**src/rtl/decode_pkg.sv**
```systemverilog
// Shared types and field layout for the instruction-decode stage.
// decode_instr() slices a raw instruction word into a decoded_t record.
package decode_pkg;

    localparam int DEC_IW   = 32;
    localparam int DEC_REGW = 6;
    localparam int DEC_FXW  = 4;

    // Field offsets, MSB down: ri | rs | rd | fx | LOW
    localparam int RI_POS  = DEC_IW - 1;
    localparam int RS_LSB  = RI_POS - DEC_REGW;
    localparam int RD_LSB  = RS_LSB - DEC_REGW;
    localparam int FX_LSB  = RD_LSB - DEC_FXW;
    localparam int LOW_W   = FX_LSB;
    localparam int RT_LSB  = LOW_W - DEC_REGW;
    localparam int RIMM_W  = RT_LSB;

    typedef struct packed {
        logic                ri;
        logic [DEC_REGW-1:0] rs;
        logic [DEC_REGW-1:0] rd;
        logic [DEC_FXW-1:0]  fx;
        logic [DEC_REGW-1:0] rt;
        logic [DEC_IW-1:0]   imm;
        logic                illegal;
    } decoded_t;

    function automatic decoded_t decode_instr(
        input logic [DEC_IW-1:0]       instr,
        input logic                    imm_signed,
        input logic [2**DEC_FXW-1:0]   fx_legal
    );
        decoded_t d;
        logic     ext;
        d.ri = instr[RI_POS];
        d.rs = instr[RS_LSB +: DEC_REGW];
        d.rd = instr[RD_LSB +: DEC_REGW];
        d.fx = instr[FX_LSB +: DEC_FXW];
        if (d.ri) begin
            d.rt  = '0;
            ext   = imm_signed & instr[LOW_W-1];
            d.imm = {{(DEC_IW-LOW_W){ext}}, instr[LOW_W-1:0]};
        end else begin
            // R-type: rt occupies the top of LOW, the shorter immediate the rest
            d.rt  = instr[RT_LSB +: DEC_REGW];
            ext   = imm_signed & instr[RIMM_W-1];
            d.imm = {{(DEC_IW-RIMM_W){ext}}, instr[RIMM_W-1:0]};
        end
        d.illegal = ~fx_legal[d.fx];
        return d;
    endfunction

endpackage

```
**src/rtl/decode_fifo.sv**
```systemverilog
// DEPTH-entry buffer of decoded records with synchronous flush.
// The head reads as zero while the buffer is empty.
module decode_fifo
    import decode_pkg::*;
#(
    parameter int DEPTH = 2
) (
    input  logic     clk,
    input  logic     rst,
    input  logic     i_flush,
    input  logic     i_push,
    input  decoded_t i_data,
    input  logic     i_pop,
    output decoded_t o_head,
    output logic     o_empty,
    output logic     o_full
);

    localparam int PW = $clog2(DEPTH);
    localparam int CW = PW + 1;

    decoded_t        r_mem [DEPTH];
    logic [PW-1:0]   r_wr_ptr;
    logic [PW-1:0]   r_rd_ptr;
    logic [CW-1:0]   r_count;
    logic            w_do_push;
    logic            w_do_pop;

    assign o_empty   = (r_count == '0);
    assign o_full    = (r_count == CW'(DEPTH));
    assign w_do_push = i_push && !o_full;
    assign w_do_pop  = i_pop && !o_empty;
    assign o_head    = o_empty ? '0 : r_mem[r_rd_ptr];

    // Pointers wrap naturally because DEPTH is a power of two.
    always_ff @(posedge clk) begin
        if (rst) begin
            r_wr_ptr <= '0;
            r_rd_ptr <= '0;
            r_count  <= '0;
            for (int i = 0; i < DEPTH; i++) begin
                r_mem[i] <= '0;
            end
        end else if (i_flush) begin
            r_wr_ptr <= '0;
            r_rd_ptr <= '0;
            r_count  <= '0;
        end else begin
            if (w_do_push) begin
                r_mem[r_wr_ptr] <= i_data;
                r_wr_ptr        <= r_wr_ptr + PW'(1);
            end
            if (w_do_pop) begin
                r_rd_ptr <= r_rd_ptr + PW'(1);
            end
            r_count <= r_count + CW'(w_do_push) - CW'(w_do_pop);
        end
    end

endmodule

```
**src/rtl/instr_decode_stage.sv**
```systemverilog
// Registered instruction-decode stage: decodes in_instr combinationally and
// buffers the decoded records in a small FIFO towards register-file/ALU issue.
module instr_decode_stage
    import decode_pkg::*;
#(
    parameter int                IW         = 32,
    parameter int                REGW       = 6,
    parameter int                FXW        = 4,
    parameter int                DEPTH      = 2,
    parameter int                IMM_SIGNED = 1,
    parameter logic [2**FXW-1:0] FX_LEGAL   = 16'hFFFF,
    parameter int                CNTW       = 16
) (
    input  logic            clk,
    input  logic            rst,
    input  logic            flush,
    input  logic [IW-1:0]   in_instr,
    input  logic            in_valid,
    output logic            in_ready,
    output logic            out_valid,
    input  logic            out_ready,
    output logic            out_ri,
    output logic [REGW-1:0] out_rs,
    output logic [REGW-1:0] out_rd,
    output logic [FXW-1:0]  out_fx,
    output logic [REGW-1:0] out_rt,
    output logic [IW-1:0]   out_imm,
    output logic            out_illegal,
    output logic [CNTW-1:0] decoded_count
);

    if (!(2*REGW + FXW + 1 < IW - REGW)) begin : g_bad_layout
        $error("instr_decode_stage: fields do not fit in IW");
    end
    if (IW != DEC_IW || REGW != DEC_REGW || FXW != DEC_FXW) begin : g_bad_widths
        $error("instr_decode_stage: IW/REGW/FXW must match decode_pkg");
    end
    if (DEPTH < 2 || (DEPTH & (DEPTH - 1)) != 0) begin : g_bad_depth
        $error("instr_decode_stage: DEPTH must be a power of two >= 2");
    end

    // Handshake: a transfer happens on a side exactly in the cycle where its
    // valid and ready are both high; in_ready depends on registered state only.
    decoded_t        w_dec;
    decoded_t        w_head;
    logic            w_empty;
    logic            w_full;
    logic            w_push;
    logic            w_pop;
    logic [CNTW-1:0] r_decoded_count;

    assign w_dec  = decode_instr(in_instr, IMM_SIGNED != 0, FX_LEGAL);

    assign in_ready  = !w_full;
    assign out_valid = !w_empty;
    assign w_push    = in_valid && in_ready;
    assign w_pop     = out_valid && out_ready;

    decode_fifo #(
        .DEPTH (DEPTH)
    ) u_fifo (
        .clk     (clk),
        .rst     (rst),
        .i_flush (flush),
        .i_push  (w_push),
        .i_data  (w_dec),
        .i_pop   (w_pop),
        .o_head  (w_head),
        .o_empty (w_empty),
        .o_full  (w_full)
    );

    always_ff @(posedge clk) begin
        if (rst || flush) begin
            r_decoded_count <= '0;
        end else if (w_push) begin
            r_decoded_count <= r_decoded_count + CNTW'(1);
        end
    end

    assign decoded_count = r_decoded_count;
    assign out_ri        = w_head.ri;
    assign out_rs        = w_head.rs;
    assign out_rd        = w_head.rd;
    assign out_fx        = w_head.fx;
    assign out_rt        = w_head.rt;
    assign out_imm       = w_head.imm;
    assign out_illegal   = w_head.illegal;

endmodule

```
**config.mk**
```make
export PLATFORM = asap7
export DESIGN_NAME = instr_decode_stage
export DESIGN_NICKNAME = d
export VERILOG_FILES = /design/src/rtl/decode_pkg.sv /design/src/rtl/decode_fifo.sv /design/src/rtl/instr_decode_stage.sv
export SDC_FILE = /design/constraint.sdc
export NUM_CORES = 1
export LEC_CHECK = 0
export BUFFER_PORTS_ARGS = -buffer_cell BUFx2_ASAP7_75t_R
export CAP_MARGIN = 5
export CORE_ASPECT_RATIO = 1.5
export CORE_MARGIN = 0.75
export CORE_UTILIZATION = 30
export CORNER = TC
export DETAILED_ROUTE_END_ITERATION = 10
export HOLD_SLACK_MARGIN = 15.0
export SLEW_MARGIN = 30
export SYNTH_ARGS = -nofsm -noshare
export SYNTH_HDL_FRONTEND = slang
export SYNTH_SLANG_ARGS = --single-unit
```
**constraint.sdc**
```tcl
# times in ps, capacitances in fF
create_clock -name clk -period 250 [get_ports clk]
set_input_delay 50 -clock clk [delete_from_list [all_inputs] [get_ports clk]]
set_output_delay 50 -clock clk [all_outputs]
set_load 1 [all_outputs]
```
# After elaboration in Yosys (flattened, before gate mapping)
# Memories as Yosys holds them, arrays and structs flattened. A register that Yosys moved wholly into a read port is not among the register bits.
# Index checks and enable logic that the tools add are counted.
dict set report word_totals {
  reg_bits 20
  ramBits 112
  rom_bits 16
  input_bits 37
  out_inout_bits 74
  mem_count 2
}
dict set report classes {
  addsub 5
  magnitude_cmp 1
  eq_ne 1
  muxes 14
  n_bitwise 1
  reduce_logical 10
}
# memory depth width read_ports rd_ports_with_merged_regs write_ports line_no
set memory_table {}
lappend memory_table {u_fifo.r_mem 2 56 1 1 2 decode_fifo.sv:22} ;# decoded_t r_mem [DEPTH];
lappend memory_table {{(name not given)} 16 1 1 0 0 decode_pkg.sv:49} ;# d.illegal = ~fx_legal[d.fx];
# cell count
set ops {}
lappend ops {{$mux W56} 2}
lappend ops {{$reduce_or A56 Y1} 1}
lappend ops {{$mux W38} 1}
lappend ops {{$add A16 B1 Y16 const B} 1}
lappend ops {{$mux W1} 11}
lappend ops {{$lt A4 B5 Y1 const B} 1}
lappend ops {{$logic_and A1 B1 Y1} 4}
lappend ops {{$add A1 B1 Y1 const B} 2}
lappend ops {{$add A2 B1 Y2} 1}
lappend ops {{$eq A2 B2 Y1 const B} 1}
lappend ops {{$logic_not A1 Y1} 2}
lappend ops {{$logic_not A2 Y1} 1}
lappend ops {{$reduce_or A2 Y1} 1}
lappend ops {{$sub A2 B1 Y2} 1}
lappend ops {{$logic_or A1 B1 Y1} 1}
lappend ops {{$not A1 Y1} 1}

# Longest topological paths before layout
# Gate-level depths: netlist (run 1).
dict set report logic_depth {
  ltp_word 10
  depth_mapped 7
  mapped_depth_nobuf 4
}

# Modules after synthesis
# From an unflattened synthesis (run 1), not the netlist that was laid out.
dict set report unflattened {
  hier_cells 775
  hier_area_um2 96.840
}
# mod instances cells_per_inst area_each_um2 seq_area_each_um2
set modules_own_cells {}
lappend modules_own_cells {decode_fifo 1 655 83.281 34.117}
lappend modules_own_cells {instr_decode_stage 1 120 13.559 4.666}

# Least setup slack after synthesis (run 1)
# OpenSTA, ideal clock, no wires.
dict set report synth_timing {
  kind {reg-to-reg}
  startpoint {reg r_decoded_count[4] (netlist: decoded_count[4])}
  endpoint {reg r_decoded_count[15] (netlist: decoded_count[15])}
  arrival_time_ps 238.6
  slack_ps -9.3
  path_stages_with_launch 5
  path_cell_list {DFFHQNx1 -> OR4x2 -> OR4x2 -> OR5x1 -> OAI21x1}
}
dict set report synth_via {
  elab_chain_len 1
}
# item line_no
set synth_rtl {}
lappend synth_rtl {{start: declaration} instr_decode_stage.sv:50} ;# logic [CNTW-1:0] r_decoded_count;
lappend synth_rtl {{start signal: assignment} instr_decode_stage.sv:77} ;# r_decoded_count <= r_decoded_count + CNTW'(1);
lappend synth_rtl {{$add A16 B1 Y16} instr_decode_stage.sv:77}
# No other way between the ends.
# A chain may end at the register's enable or synchronous reset.

==> metrics.cfg, run 1 <==
[floorplan]
core_area_sq_um = 239
pin_count = 111
fp.dieH_um = 20.5
num_rows = 70
start_util = 0.303
die_w_um = 14.2
die-area_sq_um = 291

[sta]
max_freq_mhz = 3270
worst_slack_ps = -55.7
finalCritPeriodShare = 1.22
maxSlewHeadroom = 0.585
finalHoldViolCount = 0
setup_viol = 142
clock_skew_ps = 5.26
worst_slew_pin_slew_ps = 133
setup_tns_ps = -4310
rsz0062_at_grt = true
layout_min_cycle_time_ps = 306
drv_slew = 0

[final_layout]
drive_above_1_share = 0.412
mostFrequentLayoutCell = DFFHQNx1
diodes = 0
final_cell_mix = 96 x DFFHQNx1, 92 x BUFx3, 83 x BUFx2
final_cell_area_sq_um = 96.1
nets = 811
syn_to_final_growth_pct = 32.9
post-route-util = 0.402

[synth]
synthFlopType = DFFHQNx1
async_flop_share = 0
syn-cell-area_sq_um = 72.3
syn-num-nets = 644
ys_ff_latch = 97
yosysUniqueCellTypes = 28
yosys_warnings = 1
avgSynthCellArea_sq_um = 0.119
syn-instance-count = 607
yosysSeqAreaShare = 0.391

[cts]
clock_path_buffers = 2
htreeDepth = 3
cts_made_buffers = 9
clock_latency_ps = 67
clk_pin_slew_worst_paths_ps = 31
cts.sinks = 97
clockRootBuffer = BUFx4
tritoncts = done

[worst_setup_path]
worstPathMaxFanout = 20
slowest_delay_ps = 67
worst_setup_path_start_kind = flop
criticalPathCategory = reg -> out
critPathSlowestCell = DFFHQNx2
path_cells = BUFx6f -> BUFx12f -> NAND2x1 -> OA211x2 -> BUFx3
arrival_ps = 256
crit_required_ps = 200
end_kind = output port

[routing]
wl_m3_um = 954
vias_per_cell = 6.39
drc_errors = 0
drtIter0Drc = 65
m2_length_um = 657
routedWlPerCell_um = 1.97
ant_nets = 0
wl_um = 1810
wl_m4_um = 137
firstDrtPassIters = 4
vias = 5874
routed.top_layer = M5

[pwr]
p_per_area_nw_per_um2 = 9770
irDropWorstVdd_mv = 2.74
p_leak_uw = 0.108
power_uw = 939

[min_path]
hold_class = in -> reg

[job]
cap_violations = 0

[status]
status = finished with violations
violations = negative setup slack

[placed_design]
pre_cts_slack_ps = 6.04
port_buffers = 109
placed_cell_area_sq_um = 83.3
place_hpwl_um = 1110
place_congestion = 0.561

[grt]
grt_max_degree = 36
grt_pass1_vias = 5314
track_usage = 0.0706
overflow = 0
grt_pass1_wl_um = 2580

-- final timing paths --
| kind | from | to | slack [ps] | depth (start not counted) |
|---|---|---|---|---|
| worst max-delay path | flop | out_rt[1] | -56 | 5 |
| worst max register to register | u_fifo.r_count[1]$_SDFF_PP0_ | u_fifo.r_mem[1][36]$_SDFFCE_PN0P_ | -27 | 8 |
| worst min-delay path | out_ready | u_fifo.r_count[1]$_SDFF_PP0_ | 18 | 3 |
| worst min register to register | u_fifo.r_mem[1][35]$_SDFFCE_PN0P_ | u_fifo.r_mem[1][35]$_SDFFCE_PN0P_ | 66 | 2 |
-- power breakdown --
part / internal, uW / total [uW] / switching [uW] / leakage, uW
sequential: 475 / 485 / 10.7 / 0.0215
combinational: 69.9 / 135 / 65.2 / 0.0834
clock: 153 / 318 / 165 / 0.00292
total: 698 / 939 / 241 / 0.108
-- critical path, delay by kind of cell, from the launching register on --
kind	cells	cell delay, ps
compound gates	1	38
flops	1	67
simple gates	1	10
buf+inv	3	70
-- cells in the mapped netlist (5+ instances only) --
library cell,n,share of area
AND2x2,15,0.018
OA21x2,5,0.0071
AO32x1,12,0.019
BUFx3,15,0.018
AO21x1,76,0.092
AOI21x1,6,0.0097
AND3x1,73,0.088
INVx1,66,0.040
BUFx2,50,0.050
OR3x1,7,0.0085
OR4x1,5,0.0071
NAND2x1,45,0.054
NOR2x1,68,0.082
OA211x2,42,0.068
DFFHQNx1,97,0.39
-- routing by layer --
metal  global-route usage  vias up
M7                      0        -
M2                  0.150     3127
M6                      0        0
M5                 0.0225        0
M1                      -     2365
M3                  0.150      304
M4                 0.0193       78
-- logic make-up (layout without fill, tap and decap cells) --
kind of cell / after synthesis / count (layout) / synth area share
other cells: 1 / 1 / 0.000605
xor+xnor: 4 / 4 / 0.00887
simple gates: 224 / 224 / 0.277
compound gates: 149 / 153 / 0.212
flops: 97 / 97 / 0.391
buf+inv: 132 / 300 / 0.110
-- registers in the layout, summed over array words and instances, names as in the netlist, named ones only --
| name | count |
|---|---|
| u_fifo.r_mem | 76 |
| u_fifo.r_rd_ptr | 1 |
| u_fifo.r_wr_ptr | 1 |
| u_fifo.r_count | 2 |
| decoded_count | 16 |
-- what timing repair did --
action / in CTS / in global routing
hold buffers: 29 / 2
setup endpoints to repair: 57 / 141
resized for setup: 76 / 58
setup buffers: 7 / 18
endpoints found under the hold margin: 55 / 4
pin swaps: 6 / 28
gates cloned: 5 / 14
-- layout make-up --
| cell class | count | area [sq um] |
|---|---|---|
| Tie cell | 1 | 0.0437 |
| Multi-Input combinational cell | 381 | 37.3 |
| Clock inverter | 3 | 0.306 |
| Sequential cell | 97 | 28.3 |
| Inverter | 66 | 2.97 |
| Fill cell | 1256 | 143 |
| Tap cell | 140 | 4.08 |
| Timing Repair Buffer | 218 | 21.2 |
| Clock buffer | 13 | 1.88 |
-- stage by stage --
stage	std cells	hold WS [ps]
4_1_cts	885	15.1
5_1_grt	919	15.3
3_5_place_dp	829	67.3
3_3_place_gp	829	66.5
6_report	919	18.3
2_1_floorplan	607	45.7
No activity file was read; power rests on OpenSTA's default activity.
==> inputs of run 2 (changes only) <==
Settings changed: CORE_ASPECT_RATIO 1.5 to unset.
==> run 2 against run 1 <==
  * The run still ends with negative setup slack unresolved
  * Setup slack got worse by 6.6 ps
  * Global-route usage decreased by 0.17 points
  * Cell area decreased by 0.61%
  * Cell count decreased by 1.8%
  * Non-clock buffer count increased by 7
  * First-iteration DRC count increased by 120%
  * Via count increased by 1.8%
  * Clock skew increased by 0.40 ps
  * Clock power decreased by 11%
  * Sequential power about the same
  * Critical path type unchanged
  * Highest routed layer unchanged
==> metrics.cfg, run 2 (synthesis gave the netlist of run 1 again) <==
[status]
status = finished with violations
violations = negative setup slack

[routing]
wl_m4_um = 180  ; +31%
m2_length_um = 716  ; +9.0%
vias = 5980  ; +1.8%
wl_um = 1790  ; -1.2%
routedWlPerCell_um = 1.98  ; +0.64%
firstDrtPassIters = 3  ; -1
vias_per_cell = 6.63  ; +3.7%
drtIter0Drc = 141  ; +120%
ant_nets = 0  ; unchanged
wl_m3_um = 849  ; -11%
drc_errors = 0  ; unchanged

[sta]
setup_viol = 138  ; -2.8%
finalCritPeriodShare = 1.25  ; +0.0263
rsz0062_at_grt = true
worst_slew_pin_slew_ps = 104  ; -28.3 ps
setup_tns_ps = -5041  ; -731 ps
worst_slack_ps = -62.3  ; -6.58 ps
maxSlewHeadroom = 0.674  ; +0.0885
drv_slew = 0  ; unchanged
clock_skew_ps = 5.65  ; +0.396 ps
hold_slack_ps = 18.7  ; +0.406 ps
layout_min_cycle_time_ps = 312  ; +6.58 ps
max_freq_mhz = 3200  ; -2.1%
finalHoldViolCount = 0  ; unchanged

[cts]
clock_path_buffers = 2  ; unchanged
htreeDepth = 3  ; unchanged
cts_made_buffers = 9  ; unchanged
tritoncts = done
clk_pin_slew_worst_paths_ps = 35  ; +4 ps
clockRootBuffer = BUFx4
cts.sinks = 97  ; unchanged
clock_latency_ps = 68  ; about the same

[placed_design]
place_inst = 802  ; -3.3%
port_buffers = 109  ; unchanged
place_hpwl_um = 1060  ; -4.6%
place_congestion = 0.514  ; -8.4%

[worst_setup_path]
worst_setup_path_start_kind = flop
end_kind = output port
criticalPathCategory = reg -> out
reg2reg_slack_ps = -30  ; -3 ps
arrival_ps = 262  ; +7 ps
worstPathMaxFanout = 21  ; +5.0%
crit_required_ps = 200  ; about the same

[final_layout]
syn_to_final_growth_pct = 32.1
largest_register = u_fifo.r_mem
mostFrequentLayoutCell = BUFx2
drive_above_1_share = 0.420  ; +0.00798
fin_cells = 902  ; -1.8%
largest_reg_flops = 76  ; unchanged
final_cell_mix = 109 x BUFx2, 95 x DFFHQNx1, 76 x AO21x1, 76 x BUFx3, 71 x AND3x1
diodes = 0  ; unchanged
nets = 820  ; +1.1%
post-route-util = 0.400  ; -0.00193

[job]
cap_violations = 0  ; unchanged

[min_path]
hold_class = in -> reg

[floorplan]
num_rows = 57  ; -19%
die_w_um = 17.0  ; +20%
start_util = 0.303  ; +0.000388
pin_count = 111  ; unchanged
die-area_sq_um = 290  ; -0.34%
core_area_sq_um = 239  ; -0.13%
fp.dieH_um = 17.0  ; -17%

[pwr]
irDropWorstVdd_mv = 2.63  ; -4.0%
p_leak_uw = 0.107  ; -0.73%
p_per_area_nw_per_um2 = 9510  ; -2.7%

[grt]
grt_pass1_wl_um = 2540  ; -1.4%
grt_max_degree = 41  ; +14%
track_usage = 0.0688  ; -0.00175
grt_pass1_vias = 5373  ; +1.1%
overflow = 0  ; unchanged

-- run 2: cell count changes in the layout (fill, tap and decap cells not counted), moves of 3 or more --
cell,delta
INVx5,+3
BUFx12f,+4
BUFx3,-16
BUFx2,+26
BUFx6f,-6
-- run 2: layer usage --
| layer | vias up | global-route usage | part of all wire |
|---|---|---|---|
| M1 | 2388 | - | - |
| M2 | 3181 | 0.160 | 0.40 |
| M3 | 356 | 0.135 | 0.48 |
| M4 | 55 | 0.0214 | 0.10 |
| M5 | 0 | 0.0198 | 0.022 |
| M6 | 0 | 0 | 0 |
| M7 | - | 0 | 0 |
-- run 2: critical path, cell delays in order, from the launching register on --
cell and delay [ps]:
DFFHQNx2 65, BUFx6f 26, BUFx12f 24, NAND2x1 11, OA211x2 37, BUFx2 20
-- run 2: area by class of cell --
cell class | instances | area [sq um]
repair buffers | 225 | 21.7
multi-input cells | 383 | 37.1
clock buffers | 10 | 1.12
flip-flops and latches | 97 | 28.3
well taps | 114 | 3.32
clock inverters | 6 | 0.919
inverters | 66 | 2.99
fillers | 1208 | 143
tie cells | 1 | 0.0437
-- run 2: worst paths after layout --
check / startpoint / end / depth (start not counted)
setup / recovery: flop / out_imm[6] / 5
hold / removal: in_instr[10] / u_fifo.r_mem[1][34]$_SDFFCE_PN0P_ / 3
setup reg to reg: u_fifo.r_count[0]$_SDFF_PP0_ / u_fifo.r_mem[0][47]$_SDFFCE_PN0P_ / 9
hold reg to reg: u_fifo.r_mem[1][38]$_SDFFCE_PN0P_ / u_fifo.r_mem[1][38]$_SDFFCE_PN0P_ / 2
-- run 2: repair_timing --
| action | 4_1_cts | 5_1_grt |
|---|---|---|
| endpoints found under the setup margin | 57 | 143 |
| setup buffers | 11 | 16 |
| hold buffers | 34 | 3 |
| resized for setup | 54 | 59 |
| hold endpoints to repair | 61 | 4 |
| pin swaps | 7 | 15 |
| cloned | 5 | 15 |
-- run 2: per-stage QoR --
stage	total power (uW)	instance area (sq um)	setup slack, ps
detailed placement	612	82.4	3.10
finish	908	95.5	-62.3
global route	934	95.5	-72.3
CTS	897	89.9	-58.7
floorplan	583	72.5	-9.30
global placement	612	82.4	5.42
-- run 2: power breakdown --
| part | switching (uW) | internal [uW] | leakage, uW |
|---|---|---|---|
| Clock | 181 | 100 | 0.00230 |
| Combinational | 67.2 | 74.0 | 0.0832 |
| Sequential | 10.3 | 475 | 0.0215 |
| Total | 259 | 649 | 0.107 |
==> inputs of run 3 (changes only) <==
Settings changed: SKIP_CTS_REPAIR_TIMING set to 1.
==> run 3 against run 2 <==
  * The flow still finishes with violations (negative setup slack)
  * First-iteration DRC count down 35%
  * Clock power barely moved
  * Hold slack improved by 0.55 ps
  * Die area unchanged
  * Sequential power about the same
  * Cell area is 7.0% lower
  * Combinational power fell by 15%
  * Register-to-register slack improved by 24 ps
  * Largest power group unchanged
  * Fmax increased by 0.42%
  * Sequential share of layout area increased by 2.2 points
  * Wire length fell by 12%
  * Cell count down 4.2%
==> metrics.cfg, run 3 (synthesis gave the netlist of run 1 again) <==
[sta]
rsz0062_at_grt = true
finalHoldViolCount = 0  ; unchanged
finalCritPeriodShare = 1.24  ; -0.00526
layout_min_cycle_time_ps = 311  ; -1.32 ps
maxSlewHeadroom = 0.621  ; -0.0526
worst_slew_pin_slew_ps = 121  ; +16.8 ps
max_freq_mhz = 3220  ; +0.42%
setup_viol = 92  ; -33%
hold_slack_ps = 19.3  ; +0.551 ps
worst_slack_ps = -61.0  ; +1.32 ps
clock_skew_ps = 5.09  ; -0.566 ps
drv_slew = 0  ; unchanged

[routing]
vias_per_cell = 6.50  ; -1.9%
drc_errors = 0  ; unchanged
ant_nets = 0  ; unchanged
drtIter0Drc = 92  ; -35%
routedWlPerCell_um = 1.82  ; -8.2%
firstDrtPassIters = 4  ; +1
wl_um = 1570  ; -12%
vias = 5618  ; -6.1%

[grt]
grt_max_degree = 41  ; unchanged
grt_pass1_vias = 5038  ; -6.2%
grt_pass1_wl_um = 2410  ; -5.4%
overflow = 0  ; unchanged
track_usage = 0.0654  ; -0.00344

[min_path]
hold_class = in -> reg
holdPathEnd = u_fifo.r_count[1]$_SDFF_PP0_
hold_depth = 3  ; unchanged
hp-start = out_ready

[floorplan]
num_rows = 57  ; unchanged
die_w_um = 17.0  ; unchanged
fp.dieH_um = 17.0  ; unchanged
start_util = 0.303  ; unchanged
die-area_sq_um = 290  ; unchanged
core_area_sq_um = 239  ; unchanged
pin_count = 111  ; unchanged

[final_layout]
fin_cells = 864  ; -4.2%
largest_reg_flops = 76  ; unchanged
mostFrequentLayoutCell = BUFx2
diodes = 0  ; unchanged
syn_to_final_growth_pct = 22.8
final_cell_mix = 135 x BUFx2, 96 x DFFHQNx1, 76 x AO21x1
nets = 782  ; -4.6%
fill_cells = 1202  ; -0.50%
largest_register = u_fifo.r_mem
drive_above_1_share = 0.383  ; -0.0374

[cts]
htreeDepth = 3  ; unchanged
clock_latency_ps = 68  ; about the same
tritoncts = done
clk_pin_slew_worst_paths_ps = 33  ; -2 ps
clockRootBuffer = BUFx4
cts_made_buffers = 9  ; unchanged
cts.sinks = 97  ; unchanged
clock_path_buffers = 2  ; unchanged

[worst_setup_path]
worst_setup_path_start_kind = flop
r2r_cells = 6  ; -3
r2r_start = u_fifo.r_count[0]$_SDFF_PP0_
end_kind = output port
worstPathMaxFanout = 18  ; -14%
criticalPathCategory = reg -> out
crit_required_ps = 200  ; about the same
reg2reg_slack_ps = -6  ; +24 ps
r2r-end = u_fifo.r_mem[0][37]$_SDFFCE_PN0P_
arrival_ps = 261  ; about the same

[placed_design]
place_inst = 802  ; unchanged
place_congestion = 0.514  ; unchanged
port_buffers = 109  ; unchanged
place_hpwl_um = 1060  ; unchanged

[pwr]
p_switching_uw = 253  ; -2.4%
p_per_area_nw_per_um2 = 9990  ; +5.1%
irDropWorstVdd_mv = 2.64  ; +0.59%
sw_frac_of_total = 0.285  ; -0.000286
p_leak_uw = 0.0911  ; -15%
power_frac_comb = 0.135  ; -0.021
intPower_uw = 634  ; -2.3%
power.share.clock = 0.318  ; +0.008
p_seq_frac = 0.546  ; +0.012

[job]
cap_violations = 0  ; unchanged

[status]
status = finished with violations
violations = negative setup slack

## run 3: final cells by class
| type | count | area, sq um | share of cell area |
|---|---|---|---|
| Clock buffer | 10 | 1.12 | 0.0126 |
| Sequential cell | 97 | 28.3 | 0.319 |
| Clock inverter | 6 | 0.919 | 0.0103 |
| Tap cell | 114 | 3.32 | 0.0374 |
| Multi-Input combinational cell | 377 | 36.1 | 0.407 |
| Inverter | 66 | 2.93 | 0.0330 |
| Tie cell | 1 | 0.0437 | 0.000493 |
| Timing Repair Buffer | 193 | 16.0 | 0.180 |
## run 3: worst max path at each step
stage	startpoint	end	slack (ps)
2_1_floorplan	decoded_count[4]$_SDFFE_PP0P_	decoded_count[15]$_SDFFE_PP0P_	-9
3_3_place_gp	flop	out_imm[2]	5
3_5_place_dp	flush	u_fifo.r_mem[0][38]$_SDFFCE_PN0P_	3
4_1_cts	flop	out_imm[2]	-77
5_1_grt	flop	out_imm[24]	-71
6_report	flop	out_imm[18]	-61
## run 3: metal layers
metal / track usage / wire length, um / up-vias / part of all wire
M1: - / - / 2296 / -
M2: 0.150 / 650 / 2962 / 0.41
M3: 0.125 / 723 / 303 / 0.46
M4: 0.0247 / 155 / 57 / 0.099
M5: 0.0208 / 40 / 0 / 0.025
M6: 0 / 0 / 0 / 0
M7: 0 / 0 / - / 0
## run 3: power groups by stage
| stage | sequential (uW) | combinational, uW | clock [uW] |
|---|---|---|---|
| floorplan | 505 | 78.9 | 0 |
| finish | 485 | 120 | 283 |
| global placement | 506 | 106 | 0 |
| global route | 485 | 127 | 301 |
| CTS | 485 | 107 | 289 |
| detailed placement | 506 | 107 | 0 |
## run 3: metrics by stage
stage | setup slack, ps | cell area, sq um | TNS (ps) | total power [uW] | util
floorplan | -9.30 | 72.5 | -143 | 583 | -
global placement | 5.42 | 82.4 | 0 | 612 | 0.345
detailed placement | 3.10 | 82.4 | 0 | 612 | 0.345
CTS | -76.6 | 84.4 | -3957 | 881 | 0.354
global route | -70.8 | 88.8 | -4409 | 913 | 0.372
finish | -61.0 | 88.8 | -3227 | 887 | 0.372
## run 3: worst max-delay path, cell delays in order, from the launching register on
cell and delay, ps:
DFFHQNx2 62, BUFx6f 25, NAND2x1 10, OA211x2 58, BUFx2 33
